### src/rtl/i2c_pkg.sv
// Shared I2C definitions: FSM state encoding and bus-level bit meanings.
// Kept separate so the initiator side can import the same constants.
package i2c_pkg;

    typedef enum logic [2:0] {
        ST_IDLE,
        ST_ADDR,
        ST_ADDR_ACK,
        ST_WR_BYTE,
        ST_WR_ACK,
        ST_RD_BYTE,
        ST_RD_ACK,
        ST_WAIT_STOP
    } i2c_state_e;

    localparam logic ACK      = 1'b0;
    localparam logic NACK     = 1'b1;
    localparam logic RW_WRITE = 1'b0;
    localparam logic RW_READ  = 1'b1;

endpackage

### src/rtl/i2c_target_if.sv
// Open-drain I2C pad bundle as seen by a target: raw SCL/SDA in, SDA pull-down out.
interface i2c_target_if;

    logic scl_in;
    logic sda_in;
    logic sda_enable;

    modport master (output scl_in, output sda_in, input sda_enable);
    modport slave  (input scl_in, input sda_in, output sda_enable);

endinterface

### src/rtl/i2c_line_monitor.sv
// Synchronises raw SCL/SDA and derives SCL edges and START/STOP conditions.
module i2c_line_monitor (
    input  logic clk,
    input  logic rst_n,
    input  logic scl_in,
    input  logic sda_in,
    output logic scl_rise,
    output logic scl_fall,
    output logic sda_sync,
    output logic start_det,
    output logic stop_det
);

    // [0] metastability stage, [1] synchronised level, [2] one-clk delayed level
    logic [2:0] scl_pipe_q, scl_pipe_d;
    logic [2:0] sda_pipe_q, sda_pipe_d;
    logic       scl_s, scl_dly, sda_s, sda_dly;

    always_comb begin
        scl_pipe_d = {scl_pipe_q[1:0], scl_in};
        sda_pipe_d = {sda_pipe_q[1:0], sda_in};
    end

    // Pipelines reset to the idle-bus level so reset release creates no events.
    always_ff @(posedge clk or negedge rst_n) begin
        if (!rst_n) begin
            scl_pipe_q <= '1;
            sda_pipe_q <= '1;
        end else begin
            scl_pipe_q <= scl_pipe_d;
            sda_pipe_q <= sda_pipe_d;
        end
    end

    always_comb begin
        scl_s     = scl_pipe_q[1];
        scl_dly   = scl_pipe_q[2];
        sda_s     = sda_pipe_q[1];
        sda_dly   = sda_pipe_q[2];
        scl_rise  = scl_s & ~scl_dly;
        scl_fall  = ~scl_s & scl_dly;
        sda_sync  = sda_s;
        start_det = scl_s & scl_dly & sda_dly & ~sda_s;
        stop_det  = scl_s & scl_dly & ~sda_dly & sda_s;
    end

endmodule

### src/rtl/i2c_target.sv
// I2C target with a small register bank: first written byte sets the pointer,
// later bytes write/read the bank with auto-increment. No clock stretching.
module i2c_target
    import i2c_pkg::*;
#(
    parameter logic [6:0]  TARGET_ADDR = 7'h2F,
    parameter int unsigned NUM_REGS    = 4,
    parameter logic [7:0]  RESET_VALUE = 8'h00
) (
    input  logic                        clk,
    input  logic                        reset_n,
    i2c_target_if.slave                 bus,
    output logic [8*NUM_REGS-1:0]       regs_flat,
    output logic                        wr_strobe,
    output logic [$clog2(NUM_REGS)-1:0] wr_index,
    output logic [7:0]                  wr_data,
    output logic                        busy
);

    localparam int unsigned IDX_W = $clog2(NUM_REGS);

    logic [1:0] rst_pipe_q, rst_pipe_d;
    logic       rst_n_int;

    always_comb rst_pipe_d = {rst_pipe_q[0], 1'b1};

    always_ff @(posedge clk or negedge reset_n) begin
        if (!reset_n) rst_pipe_q <= '0;
        else          rst_pipe_q <= rst_pipe_d;
    end

    assign rst_n_int = rst_pipe_q[1];

    logic scl_rise, scl_fall, sda_sync, start_det, stop_det;

    i2c_line_monitor u_mon (
        .clk       (clk),
        .rst_n     (rst_n_int),
        .scl_in    (bus.scl_in),
        .sda_in    (bus.sda_in),
        .scl_rise  (scl_rise),
        .scl_fall  (scl_fall),
        .sda_sync  (sda_sync),
        .start_det (start_det),
        .stop_det  (stop_det)
    );

    i2c_state_e       state_q, state_d;
    logic [2:0]       bit_cnt_q, bit_cnt_d;
    logic [7:0]       shift_q, shift_d;
    logic             rw_q, rw_d;
    logic             phase_q, phase_d;
    logic             first_q, first_d;
    logic [IDX_W-1:0] ptr_q, ptr_d;
    logic [7:0]       regs_q [NUM_REGS];
    logic [7:0]       regs_d [NUM_REGS];
    logic             sda_en_q, sda_en_d;
    logic             busy_q, busy_d;
    logic             wr_strobe_q, wr_strobe_d;
    logic [IDX_W-1:0] wr_index_q, wr_index_d;
    logic [7:0]       wr_data_q, wr_data_d;
    logic [7:0]       sampled;
    logic [7:0]       rd_byte;

    // phase_q: in *_ACK states, set once the ACK slot is being driven;
    // in RD_ACK, set once the initiator has ACKed and the next byte is due.
    always_comb begin
        state_d     = state_q;
        bit_cnt_d   = bit_cnt_q;
        shift_d     = shift_q;
        rw_d        = rw_q;
        phase_d     = phase_q;
        first_d     = first_q;
        ptr_d       = ptr_q;
        regs_d      = regs_q;
        sda_en_d    = sda_en_q;
        busy_d      = busy_q;
        wr_strobe_d = 1'b0;
        wr_index_d  = wr_index_q;
        wr_data_d   = wr_data_q;
        sampled     = {shift_q[6:0], sda_sync};
        rd_byte     = regs_q[ptr_q];

        if (stop_det) begin
            state_d  = ST_IDLE;
            sda_en_d = 1'b0;
            busy_d   = 1'b0;
            phase_d  = 1'b0;
        end else if (start_det) begin
            state_d   = ST_ADDR;
            bit_cnt_d = '0;
            sda_en_d  = 1'b0;
            busy_d    = 1'b0;
            phase_d   = 1'b0;
        end else begin
            case (state_q)
                ST_IDLE: ;
                ST_ADDR: begin
                    if (scl_rise) begin
                        shift_d   = sampled;
                        bit_cnt_d = bit_cnt_q + 3'd1;
                        if (bit_cnt_q == 3'd7) begin
                            if (sampled[7:1] == TARGET_ADDR) begin
                                state_d = ST_ADDR_ACK;
                                rw_d    = sampled[0];
                                phase_d = 1'b0;
                            end else begin
                                state_d = ST_WAIT_STOP;
                            end
                        end
                    end
                end
                ST_ADDR_ACK: begin
                    if (scl_fall) begin
                        if (!phase_q) begin
                            sda_en_d = 1'b1;
                            busy_d   = 1'b1;
                            phase_d  = 1'b1;
                        end else begin
                            phase_d   = 1'b0;
                            bit_cnt_d = '0;
                            if (rw_q == RW_READ) begin
                                shift_d  = rd_byte;
                                sda_en_d = ~rd_byte[7];
                                state_d  = ST_RD_BYTE;
                            end else begin
                                sda_en_d = 1'b0;
                                first_d  = 1'b1;
                                state_d  = ST_WR_BYTE;
                            end
                        end
                    end
                end
                ST_WR_BYTE: begin
                    if (scl_rise) begin
                        shift_d   = sampled;
                        bit_cnt_d = bit_cnt_q + 3'd1;
                        if (bit_cnt_q == 3'd7) begin
                            if (first_q) begin
                                ptr_d   = sampled[IDX_W-1:0];
                                first_d = 1'b0;
                            end else begin
                                regs_d[ptr_q] = sampled;
                                wr_strobe_d   = 1'b1;
                                wr_index_d    = ptr_q;
                                wr_data_d     = sampled;
                                ptr_d         = ptr_q + 1'b1;
                            end
                            state_d = ST_WR_ACK;
                            phase_d = 1'b0;
                        end
                    end
                end
                ST_WR_ACK: begin
                    if (scl_fall) begin
                        if (!phase_q) begin
                            sda_en_d = 1'b1;
                            phase_d  = 1'b1;
                        end else begin
                            sda_en_d  = 1'b0;
                            phase_d   = 1'b0;
                            bit_cnt_d = '0;
                            state_d   = ST_WR_BYTE;
                        end
                    end
                end
                ST_RD_BYTE: begin
                    // bit 7 went out on entry; falls 1..7 drive bits 6..0, fall 8 releases
                    if (scl_fall) begin
                        bit_cnt_d = bit_cnt_q + 3'd1;
                        if (bit_cnt_q == 3'd7) begin
                            sda_en_d = 1'b0;
                            phase_d  = 1'b0;
                            state_d  = ST_RD_ACK;
                        end else begin
                            shift_d  = {shift_q[6:0], 1'b0};
                            sda_en_d = ~shift_q[6];
                        end
                    end
                end
                ST_RD_ACK: begin
                    if (scl_rise && !phase_q) begin
                        if (sda_sync == ACK) begin
                            ptr_d   = ptr_q + 1'b1;
                            phase_d = 1'b1;
                        end else begin
                            state_d = ST_WAIT_STOP;
                            busy_d  = 1'b0;
                        end
                    end else if (scl_fall && phase_q) begin
                        shift_d   = rd_byte;
                        sda_en_d  = ~rd_byte[7];
                        bit_cnt_d = '0;
                        phase_d   = 1'b0;
                        state_d   = ST_RD_BYTE;
                    end
                end
                ST_WAIT_STOP: ;
                default: state_d = ST_IDLE;
            endcase
        end
    end

    always_ff @(posedge clk or negedge rst_n_int) begin
        if (!rst_n_int) begin
            state_q     <= ST_IDLE;
            bit_cnt_q   <= '0;
            shift_q     <= '0;
            rw_q        <= RW_WRITE;
            phase_q     <= 1'b0;
            first_q     <= 1'b0;
            ptr_q       <= '0;
            sda_en_q    <= 1'b0;
            busy_q      <= 1'b0;
            wr_strobe_q <= 1'b0;
            wr_index_q  <= '0;
            wr_data_q   <= '0;
            for (int unsigned i = 0; i < NUM_REGS; i++) regs_q[i] <= RESET_VALUE;
        end else begin
            state_q     <= state_d;
            bit_cnt_q   <= bit_cnt_d;
            shift_q     <= shift_d;
            rw_q        <= rw_d;
            phase_q     <= phase_d;
            first_q     <= first_d;
            ptr_q       <= ptr_d;
            sda_en_q    <= sda_en_d;
            busy_q      <= busy_d;
            wr_strobe_q <= wr_strobe_d;
            wr_index_q  <= wr_index_d;
            wr_data_q   <= wr_data_d;
            regs_q      <= regs_d;
        end
    end

    always_comb begin
        regs_flat = '0;
        for (int unsigned i = 0; i < NUM_REGS; i++) regs_flat[8*i +: 8] = regs_q[i];
    end

    assign bus.sda_enable = sda_en_q;
    assign wr_strobe      = wr_strobe_q;
    assign wr_index       = wr_index_q;
    assign wr_data        = wr_data_q;
    assign busy           = busy_q;

endmodule

### src/flat_wrapper.sv
// flat-port wrapper written by rule: the top's interface ports become plain ports
module i2c_target_flat import i2c_pkg::*;
#(
    parameter logic [6:0]  TARGET_ADDR = 7'h2F,
    parameter int unsigned NUM_REGS    = 4,
    parameter logic [7:0]  RESET_VALUE = 8'h00
)
  (clk, reset_n, regs_flat, wr_strobe, wr_index, wr_data, busy, bus_scl_in, bus_sda_in, bus_sda_enable);
  i2c_target_if bus_i ();
  input  logic clk;
  input  logic reset_n;
  output logic [8*NUM_REGS-1:0] regs_flat;
  output logic wr_strobe;
  output logic [$clog2(NUM_REGS)-1:0] wr_index;
  output logic [7:0] wr_data;
  output logic busy;
  input wire logic [$bits(bus_i.scl_in)-1:0] bus_scl_in;
  input wire logic [$bits(bus_i.sda_in)-1:0] bus_sda_in;
  output wire logic [$bits(bus_i.sda_enable)-1:0] bus_sda_enable;
  assign bus_i.scl_in = bus_scl_in;
  assign bus_i.sda_in = bus_sda_in;
  assign bus_sda_enable = bus_i.sda_enable;
  i2c_target #(.TARGET_ADDR(TARGET_ADDR), .NUM_REGS(NUM_REGS), .RESET_VALUE(RESET_VALUE)) u_core (.clk(clk), .reset_n(reset_n), .bus(bus_i), .regs_flat(regs_flat), .wr_strobe(wr_strobe), .wr_index(wr_index), .wr_data(wr_data), .busy(busy));
endmodule
### config.mk
export PLATFORM = ihp-sg13g2
export DESIGN_NAME = i2c_target_flat
export DESIGN_NICKNAME = d
export VERILOG_FILES = /design/src/rtl/i2c_pkg.sv /design/src/rtl/i2c_target_if.sv /design/src/rtl/i2c_line_monitor.sv /design/src/rtl/i2c_target.sv /design/src/flat_wrapper.sv
export SDC_FILE = /design/constraint.sdc
export NUM_CORES = 1
export LEC_CHECK = 0
export ABC_CLOCK_PERIOD_IN_PS = 2200
export BUFFER_PORTS_ARGS = -buffer_cell sg13g2_buf_2
export CORE_MARGIN = 25
export CORE_UTILIZATION = 57
export DETAILED_ROUTE_END_ITERATION = 10
export PLACE_DENSITY = 0.81
export SLEW_MARGIN = 30
export SYNTH_ARGS = -nofsm -noshare
export SYNTH_HDL_FRONTEND = slang
export SYNTH_HIERARCHICAL = 1
export SYNTH_SLANG_ARGS = --single-unit
export TNS_END_PERCENT = 20
### constraint.sdc
create_clock -name clk -period 2.2 [get_ports clk]
set_input_delay 0.22 -clock clk [delete_from_list [all_inputs] [get_ports clk]]
set_output_delay 0.22 -clock clk [all_outputs]
set_load 0.03 [all_outputs]
==> results of run 1 <==
==> sequential cells by signal (all words and copies together), names as in the netlist, 2 cells and up <==
register / count
u_core/regs_flat: 32
u_core/wr_data: 8
u_core/shift_q: 7
u_core/bit_cnt_q: 3
u_core/state_q: 3
u_core/u_mon/scl_pipe_q: 3
u_core/u_mon/sda_pipe_q: 3
u_core/ptr_q: 2
u_core/rst_pipe_q: 2
u_core/wr_index: 2
==> path summary, 6_finish.rpt <==
kind	to	slack, ns	cells past startpoint
max in group asynchronous	u_core/regs_flat[21]	1.10	3
worst max-delay path	u_core/regs_flat[27]	0.26	6
worst min register to register	u_core/u_mon/scl_pipe_q[1]	0.19	0
worst min-delay path	u_core/rst_pipe_q[0]	0.06	1
worst max register to register	u_core/regs_flat[27]	0.26	6
min in group clk	u_core/u_mon/scl_pipe_q[1]	0.19	0
==> metal layers <==
metal	up-vias	routed length (microns)
Metal5	-	12
Metal4	2	591
Metal3	105	5390
Metal2	1202	5940
Metal1	1308	-
==> stage by stage <==
stage	setup slack [ns]	hold WS, ns	utilization	instances	area, sq um
2_1_floorplan	0.648	0.184	-	304	6330
3_3_place_gp	0.417	0.185	0.637	359	6800
3_5_place_dp	0.322	0.184	0.637	359	6800
4_1_cts	0.304	0.0547	0.681	387	7270
5_1_grt	0.140	0.0350	0.681	387	7270
6_report	0.263	0.0630	0.681	387	7270
==> cell usage in the layout, fill, tap and decap left out, drive strengths merged <==
cell	n
nor2	18
a21o	1
mux2	55
a22oi	5
dfrbpq	71
nor2b	10
o21ai	19
nand3	5
and2	3
buf	91
and3	1
a21oi	18
a221oi	4
or3	1
or2	7
mux4	8
inv	24
and4	4
nand3b	1
nand2b	8
nor4	4
nand4	5
tiehi	1
dlygate4sd3	2
nor3	11
nand2	10
==> power groups by stage <==
stage               logic [W]  registers [W]  clock network [W]
global placement     0.000926        0.00205                  0
CTS                  0.000952        0.00204           0.000923
global route          0.00104        0.00206           0.000982
finish               0.000961        0.00204           0.000913
floorplan            0.000745        0.00203                  0
detailed placement   0.000946        0.00206                  0
==> repair_timing <==
item | in CTS | in global routing
endpoints found under the hold margin | 2 | 0
hold buffers | 2 | 0
setup endpoints to repair | 0 | 0
==> worst max-delay path, delay by kind of cell (launching register included) <==
family,cells,cell delay [ns]
buffers and inverters,1,0.07
flip-flops,1,0.22
multiplexers,1,0.24
AND/OR/NAND/NOR,4,1.28
==> cells by family (layout without fill, tap and decap cells) <==
family,after synthesis,after routing,share of synthesized area
flip-flops,71,71,0.550
multiplexers,63,63,0.206
other,1,1,0.00115
AO/OA/AOI/OAI,47,47,0.0728
AND/OR/NAND/NOR,88,88,0.132
buffers and inverters,34,117,0.0381
==> area by class of cell <==
type                            count  share of cell area
Sequential cell                    71               0.478
Multi-Input combinational cell    198               0.358
Timing Repair Buffer               76              0.0903
Clock buffer                       17              0.0539
Inverter                           15              0.0122
Clock inverter                      9             0.00674
Tie cell                            1            0.000998
==> reports/metrics.cfg, run 1 <==
[global_routing]
gr-total-overflow = 0
antenna_found_initial = 0
grtUsagemetal4 = 0
grt_first_pass_wirelength_microns = 18700
use_metal3 = 0.109
grt_pass1_vias = 2674
grt_max_degree = 17
top_usage_layer = Metal2
track_usage = 0.0699
use_metal2 = 0.178

[critical_path]
worstPathMaxFanout = 8
crit_required_ns = 2.41
worstSetupStartpoint = u_core/u_mon/scl_pipe_q[2]
max_stage_delay_ns = 0.47
critPathKind = reg2reg
start_kind = flop
cpMaxStageDelayCell = nand3_1
r2r_start = u_core/u_mon/scl_pipe_q[2]
arrival_ns = 2.15
cp-end-kind = flop
worstPathCellList = nor2b_1, nand4_1, or3_1, inv_2, nand3_1, mux2_1

[pwr]
p_leak_nw = 262
power.total_w = 0.00391
intPower_w = 0.00294
p_clk_frac = 0.233
p_sw_frac = 0.249
power_density_mw_per_mm2 = 538
p_sw_w = 0.000976
peakVddDrop_mv = 8.70
seq_power_share = 0.521
p_comb_frac = 0.245

[synthesis]
yosys_register_bits = 71
synth_cell_types = 31
synthesis.area_per_instance_sq_um = 20.8
yosysTopAreaCellShare = 0.550
yosysTopAreaCell = dfrbpq_1
synth_fp_nets = 308
syn_area_sq_mm = 0.00633
ys_warn_count = 5
yosysMostFrequentCell = dfrbpq_1
syn_inst = 304
synth.top_cells.by_count = 71 x dfrbpq_1, 55 x mux2_1, 19 x o21ai_1
synth_area_leaders = dfrbpq_1 55%, mux2_1 16%, mux4_1 4.8%, o21ai_1 2.7%, a21oi_1 2.6%
seq_area_frac_synth = 0.550
synth_flop_cell = dfrbpq_1

[die]
ioPinCount = 49
die_area_sq_mm = 0.0241
num_rows = 27
well_tap_count = 0
die_y_microns = 155
core_sq_mm = 0.0107
start_util = 0.592
die_x_microns = 155

[drt]
route.detailed.drc = 0
final_antenna_net_count = 0
dr.first_iter.drc_count = 202
wire_per_inst_microns = 30.8
finalWirelength_microns = 11900
drtPass1Iterations = 4
via_per_inst = 6.76
via_count = 2617

[finish]
multi_input_area_sq_mm = 0.00260
antenna_cells = 0
area_growth_pct = 14.9
nNetsFinal = 384
drive_gt1_frac = 0.183
nFillCells = 484
final-seq-area_sq_mm = 0.00348

[cts]
cts_max_path_buffers = 2
ctsHtreeMaxLevel = 4
cts_tree = built
clock_latency_ns = 0.33
ctsResizeCount = 0
cts_num_sinks = 71
cts_buffers = 17
clk_pin_slew_ns = 0.03
cts_setup_buffers = 0
cts_root_buffer = buf_4

[sta]
slew_headroom = 0.773
period_share = 0.880
fmax_mhz = 516
max_slew.worst_pin.slew_ns = 0.568
fin_skew_ns = 0.00673
slew_violations = 0
setup_violations = 0
setup_tns_ns = 0
drv_fanout = 1
period_needed_ns = 1.94
hold_viol_final = 0
rsz0062_at_grt = no

[worst_hold_path]
hold_path_class = in2async

[placement]
port_buffers = 48
finalWeightedCongestion = 0.524
hpwl_microns = 9050

[run]
drv_cap = 0

[run_status]
status = complete, but fails checks
violations = fanout limit

Power figures use the tool's default switching activity.
==> run 2: changes to the inputs <==
ABC_AREA = 1   (was not set)
SYNTH_HIERARCHICAL = not set   (was 1)
==> run 2 against run 1 <==
- the flow still finishes with violations (fanout limit)
- count of clock-buffer cells in the layout did not move
- global-route usage rose by 0.35 points
- critical path depth rose by 3
- worst setup slack improved by 0.48 ns
- fmax rose by 33%
- register-to-register slack improved by 0.48 ns
- final cell count rose by 30%
- via count rose by 18%
- critical path type unchanged
- largest power group unchanged
==> reports/metrics.cfg, run 2 <==
[die]
start_util = 0.590  ; -0.00255
die_area_sq_mm = 0.0241  ; -0.29%
die_y_microns = 155  ; -0.14%
well_tap_count = 0  ; unchanged
ioPinCount = 49  ; unchanged
core_sq_mm = 0.0107  ; unchanged
num_rows = 27  ; unchanged
die_x_microns = 155  ; -0.14%

[pwr]
p_sw_frac = 0.274  ; +0.0245
peakVddDrop_mv = 6.98  ; -20%
p_clk_frac = 0.237  ; +0.004
power_density_mw_per_mm2 = 525  ; -2.5%
intPower_w = 0.00278  ; -5.5%
p_leak_nw = 253  ; -3.4%
p_comb_frac = 0.235  ; -0.010
p_sw_w = 0.00105  ; +7.3%
seq_power_share = 0.528  ; +0.007

[cts]
cts_buffers = 17  ; unchanged
cts_num_sinks = 71  ; unchanged
cts_setup_buffers = 0  ; unchanged
clock_latency_ns = 0.33  ; about the same
cts_root_buffer = buf_4
clk_pin_slew_ns = 0.03  ; about the same
cts_max_path_buffers = 2  ; unchanged
cts_tree = built
ctsHtreeMaxLevel = 4  ; unchanged

[global_routing]
track_usage = 0.0734  ; +0.00348
grt_max_degree = 17  ; unchanged
top_usage_layer = Metal2
antenna_found_initial = 0  ; unchanged
grt_pass1_vias = 3077  ; +15%
grt_first_pass_wirelength_microns = 19900  ; +6.5%
use_metal3 = 0.112  ; +0.00336
use_metal2 = 0.189  ; +0.0108
grtUsagemetal4 = 0.000953  ; +0.000953
gr-total-overflow = 0  ; unchanged

[drt]
route.detailed.drc = 0  ; unchanged
dr.first_iter.drc_count = 262  ; +30%
drtPass1Iterations = 4  ; unchanged
final_antenna_net_count = 0  ; unchanged
wire_per_inst_microns = 24.6  ; -20%
via_per_inst = 6.13  ; -9.3%
via_count = 3091  ; +18%
finalWirelength_microns = 12400  ; +3.7%

[finish]
nFillCells = 530  ; +9.5%
drive_gt1_frac = 0.171  ; -0.0128
nNetsFinal = 501  ; +30%
final_cells = 504  ; +30%
antenna_cells = 0  ; unchanged
area_growth_pct = 15.6
final_common_cell = nand2_1
largest_register_ffs = 32  ; unchanged
final_cell_mix = 110 x nand2_1, 71 x dfrbpq_1, 60 x o21ai_1, 48 x buf_2, 44 x inv_1

[sta]
setup_tns_ns = 0  ; unchanged
fin_skew_ns = 0.00395  ; -0.00278 ns
drv_fanout = 1  ; unchanged
whs_ns = 0.0669  ; +0.00392 ns
period_needed_ns = 1.46  ; -0.479 ns
period_share = 0.663  ; -0.218
rsz0062_at_grt = no
hold_viol_final = 0  ; unchanged
fmax_mhz = 686  ; +33%
slew_violations = 0  ; unchanged
setup_violations = 0  ; unchanged
slew_headroom = 0.906  ; +0.133
max_slew.worst_pin.slew_ns = 0.236  ; -0.332 ns

[synthesis]
yosysTopAreaCell = dfrbpq_1
yosys_register_bits = 71  ; unchanged
synth_fp_nets = 410  ; +33%
yosysMostFrequentCell = nand2_1
synth.top_cells.by_count = 110 x nand2_1, 71 x dfrbpq_1, 60 x o21ai_1
seq_area_frac_synth = 0.552  ; +0.00242
synthesis.area_per_instance_sq_um = 15.5  ; -25%
syn_inst = 406  ; +34%
yosysTopAreaCellShare = 0.552  ; +0.00242
synth_flop_cell = dfrbpq_1
synth_area_leaders = dfrbpq_1 55%, nand2_1 13%, o21ai_1 8.6%, a22oi_1 3.3%, nor2_1 3.2%
synth_cell_types = 25  ; -19%
ys_warn_count = 1  ; -4
syn_area_sq_mm = 0.00630  ; -0.43%

[critical_path]
cp-end-kind = flop
max_stage_delay_ns = 0.22  ; -0.25 ns
worstPathCellList = buf_1, nand2_1, nor2_1, a22oi_1, o21ai_1, nor2_2, buf_1, o21ai_1, nand2_1
worstPathMaxFanout = 8  ; unchanged
arrival_ns = 1.66  ; -0.49 ns
crit_required_ns = 2.40  ; about the same
start_kind = flop
critPathKind = reg2reg
cpMaxStageDelayCell = dfrbpq_1
ff2ff_path_depth = 9  ; +3

[run]
drv_cap = 0  ; unchanged

[placement]
dp.cells = 476  ; +33%
port_buffers = 48  ; unchanged
finalWeightedCongestion = 0.527  ; +0.44%
hpwl_microns = 9550  ; +5.6%

[worst_hold_path]
hold_path_class = in2async

[run_status]
status = complete, but fails checks
violations = fanout limit

==> run 2: changes by cell type after synthesis, moves of 8 or more <==
cell,delta
o21ai_1,+41
a22oi_1,+14
nand2_2,+10
mux2_1,-55
inv_1,+22
mux4_1,-8
buf_1,-11
nor2_1,+10
nand2_1,+100
nand3_1,+12
nand2b_1,-8
==> run 2: worst max-delay path: cells and delay by family, from the launching register on <==
family	cells	cell delay [ns]
simple gates	4	0.49
flops	1	0.22
buf+inv	2	0.33
compound gates	3	0.30
==> run 2: cell families after synthesis <==
kind of cell	synth area share
flops	0.552
buf+inv	0.0648
other cells	0.00115
simple gates	0.231
compound gates	0.147
xor+xnor	0.00461
==> run 2: power by group through the flow <==
stage          Clock, W  Combinational, W  Sequential [W]
3_3_place_gp          0          0.000866         0.00203
3_5_place_dp          0          0.000882         0.00203
2_1_floorplan         0          0.000650         0.00204
6_report       0.000906          0.000900         0.00202
4_1_cts        0.000923          0.000892         0.00202
5_1_grt        0.000972           0.00102         0.00203
==> run 2: final timing paths <==
check	from	to	slack, ns
setup / recovery	u_core.state_q[2]	u_core.shift_q[6]	0.74
hold / removal	reset_n	u_core.rst_pipe_q[0]	0.07
setup reg to reg	u_core.state_q[2]	u_core.shift_q[6]	0.74
hold reg to reg	u_core.u_mon.sda_pipe_q[0]	u_core.u_mon.sda_pipe_q[1]	0.20
max in group asynchronous	u_core.rst_pipe_q[1]	u_core.regs_flat[4]	1.13
min in group clk	u_core.u_mon.sda_pipe_q[0]	u_core.u_mon.sda_pipe_q[1]	0.20
==> run 2: layer usage <==
layer / vias to the layer above / wire length, microns / share of wire
Metal5: - / 10 / 0.00081
Metal4: 2 / 859 / 0.069
Metal3: 118 / 5350 / 0.43
Metal2: 1377 / 6150 / 0.50
Metal1: 1594 / - / -
==> run 2: through the flow <==
step	instance area, sq um	setup slack [ns]	power, W	util
floorplan	6300	0.648	0.00269	-
global placement	6810	0.832	0.00289	0.638
detailed placement	6810	0.800	0.00291	0.638
CTS	7280	0.789	0.00383	0.682
global route	7280	0.581	0.00402	0.682
finish	7280	0.742	0.00382	0.682
==> run 2: cell type report <==
| cell class | count | area, sq um | area share |
|---|---|---|---|
| clock buffers | 17 | 392 | 0.0538 |
| clock inverters | 9 | 49.0 | 0.00672 |
| repair buffers | 81 | 693 | 0.0951 |
| inverters | 41 | 259 | 0.0356 |
| flip-flops and latches | 71 | 3480 | 0.477 |
| multi-input cells | 284 | 2410 | 0.330 |
| tie cells | 1 | 7.26 | 0.000996 |
==> run 2: what timing repair did <==
| action | 4_1_cts | 5_1_grt |
|---|---|---|
| resized for setup | 0 | 0 |
| hold buffers | 2 | 0 |
| endpoints found under the hold margin | 2 | 0 |
==> run 3: changes to the inputs <==
ABC_CLOCK_PERIOD_IN_PS = 1250   (was 2200)
CORE_UTILIZATION = 52   (was 57)
PLACE_DENSITY = 0.78   (was 0.81)
clock period = 1.25 ns   (was 2.2 ns; I/O delays follow)
==> run 3 against run 2 <==
- the run still ends with fanout limit unresolved
- clock power grew 85%
- fmax grew 25%
- power grew 82%
- die area grew 6.5%
- non-clock buffer count grew 15
- sequential power grew 76%
- sequential cell count is the same
- largest cell class unchanged
- core utilization shrank 3.4 points
- sequential share of layout area shrank 1.3 points
- critical path type unchanged
==> reports/metrics.cfg, run 3 (synthesis gave the netlist of run 2 again) <==
[drt]
wire_per_inst_microns = 24.1  ; -1.8%
route.detailed.drc = 0  ; unchanged
wl_metal3_microns = 5290  ; -1.1%
route.metal4.wl_microns = 693  ; -19%
finalWirelength_microns = 12700  ; +2.3%
final_antenna_net_count = 0  ; unchanged
drtPass1Iterations = 5  ; +1
via_per_inst = 6.23  ; +1.5%
wl_metal2_microns = 6650  ; +8.1%
via_count = 3269  ; +5.8%
dr.first_iter.drc_count = 282  ; +7.6%

[cts]
clock_latency_ns = 0.33  ; about the same
cts_root_buffer = buf_4
clk_pin_slew_ns = 0.03  ; about the same
cts_num_sinks = 71  ; unchanged
cts_max_path_buffers = 2  ; unchanged
ctsHtreeMaxLevel = 4  ; unchanged
cts_tree = built
cts_buffers = 17  ; unchanged

[sta]
max_slew.worst_pin.slew_ns = 0.227  ; -0.00880 ns
setup_violations = 0  ; unchanged
drv_fanout = 1  ; unchanged
hold_viol_final = 0  ; unchanged
fin_skew_ns = 0.00623  ; +0.00228 ns
rsz0062_at_grt = yes
slew_violations = 0  ; unchanged
fmax_mhz = 856  ; +25%
whs_ns = 0.193  ; +0.126 ns
period_needed_ns = 1.17  ; -0.290 ns
slew_headroom = 0.910  ; +0.00351
period_share = 0.935  ; +0.272

[critical_path]
cp-end-kind = flop
worst-path-buf-inv = 2  ; unchanged
worstPathMaxFanout = 6  ; -2
max_stage_delay_ns = 0.20  ; -0.02 ns
arrival_ns = 1.38  ; -0.28 ns
critPathKind = reg2reg
ff2ff_path_depth = 10  ; +1
cpLargestDelayFamily = simple AND/OR/NAND/NOR gates
path_common_cell = nand2_1
start_kind = flop
cpMaxStageDelayCell = dfrbpq_1
crit_required_ns = 1.46  ; -0.94 ns
cp.depth = 10  ; +1
worstPathCellList = buf_1, nand3_1, buf_1, nor2_1, a21oi_1, nand2_1, nand2_2, nand2_2, nand2_1, nand2_1

[die]
well_tap_count = 0  ; unchanged
core_sq_mm = 0.0116  ; +8.5%
die_x_microns = 160  ; +3.2%
ioPinCount = 49  ; unchanged
die_y_microns = 160  ; +3.2%
die_area_sq_mm = 0.0256  ; +6.5%
num_rows = 28  ; +3.7%
start_util = 0.544  ; -0.0460

[global_routing]
grt_pass1_vias = 3156  ; +2.6%
antenna_found_initial = 0  ; unchanged
gr-total-overflow = 0  ; unchanged
grt_max_degree = 17  ; unchanged
grt_first_pass_wirelength_microns = 20200  ; +1.3%
track_usage = 0.0682  ; -0.00521

[finish]
antenna_cells = 0  ; unchanged
multi_input_area_sq_mm = 0.00243  ; +1.2%
largest_register_ffs = 32  ; unchanged
final_common_cell = nand2_1
nFillCells = 579  ; +9.2%
final_cell_mix = 105 x nand2_1, 66 x dfrbpq_1, 60 x o21ai_1, 58 x buf_2, 44 x inv_1
final_area_sq_mm = 0.00751  ; +3.1%
drive_gt1_frac = 0.210  ; +0.0389
final-seq-area_sq_mm = 0.00349  ; +0.26%
area_growth_pct = 19.2
nNetsFinal = 516  ; +3.0%

[pwr]
power_density_mw_per_mm2 = 929  ; +77%
intPower_w = 0.00502  ; +81%
p_leak_nw = 299  ; +18%
p_comb_frac = 0.250  ; +0.015
peakVddDrop_mv = 9.88  ; +41%
p_sw_w = 0.00195  ; +86%
p_sw_frac = 0.280  ; +0.00581
p_clk_frac = 0.240  ; +0.003
seq_power_share = 0.509  ; -0.019

[placement]
finalWeightedCongestion = 0.531  ; +0.93%
dpl-instance-area_sq_mm = 0.00690  ; +1.3%
hpwl_microns = 9820  ; +2.8%
port_buffers = 48  ; unchanged

[run_status]
status = complete, but fails checks
violations = fanout limit

[run]
drv_cap = 0  ; unchanged

[worst_hold_path]
hold_path_class = reg2reg
holdPathStages = 0

-- run 3: cell types whose count changed in the layout (fill, tap and decap cells not counted), sizes merged --
cell and change:
buf +20, dlygate4sd3 +1
-- run 3: routing by layer --
metal   track usage  vias to the layer above  part of all wire
Metal1            -                     1625                 -
Metal4      0.00174                        4             0.055
Metal2        0.175                     1504              0.53
Metal5            0                        -            0.0021
Metal3        0.104                      136              0.42
-- run 3: power groups by stage --
stage | combinational (W) | sequential, W | clock [W]
after floorplan | 0.00114 | 0.00359 | 0
after global placement | 0.00160 | 0.00356 | 0
after detailed placement | 0.00164 | 0.00357 | 0
after CTS | 0.00166 | 0.00354 | 0.00170
after global routing | 0.00198 | 0.00357 | 0.00181
final | 0.00174 | 0.00355 | 0.00168
-- run 3: worst paths after layout --
check,slack (ns),startpoint,end
worst min register to register,0.19,u_core.rst_pipe_q[0],u_core.rst_pipe_q[1]
max in group asynchronous,0.47,u_core.rst_pipe_q[1],u_core.state_q[0]
min in group asynchronous,0.32,reset_n,u_core.rst_pipe_q[1]
worst max register to register,0.08,u_core.state_q[0],u_core.state_q[1]
worst max-delay path,0.08,u_core.state_q[0],u_core.state_q[1]
worst min-delay path,0.19,u_core.rst_pipe_q[0],u_core.rst_pipe_q[1]
-- run 3: cell type report --
cell class,count,share of cell area
clock buffers,23,0.0580
clock inverters,9,0.00652
inverters,41,0.0345
multi-input cells,284,0.324
flip-flops and latches,71,0.464
tie cells,1,0.000966
repair buffers,96,0.111
-- run 3: timing repair --
item,4_1_cts,5_1_grt
setup endpoints to repair,0,33
resized for setup,0,13
hold buffers,3,0
hold endpoints to repair,4,0
setup buffers,0,5
-- run 3: metrics by stage --
| stage | setup slack [ns] | instances | power [W] | setup TNS (ns) | util |
|---|---|---|---|---|---|
| floorplan | 0.181 | 406 | 0.00473 | 0 | - |
| global placement | 0.0830 | 485 | 0.00516 | 0 | 0.596 |
| detailed placement | 0.0385 | 485 | 0.00521 | 0 | 0.596 |
| CTS | 0.0228 | 520 | 0.00690 | 0 | 0.642 |
| global route | -0.0411 | 525 | 0.00736 | -0.158 | 0.648 |
| finish | 0.0816 | 525 | 0.00698 | 0 | 0.648 |
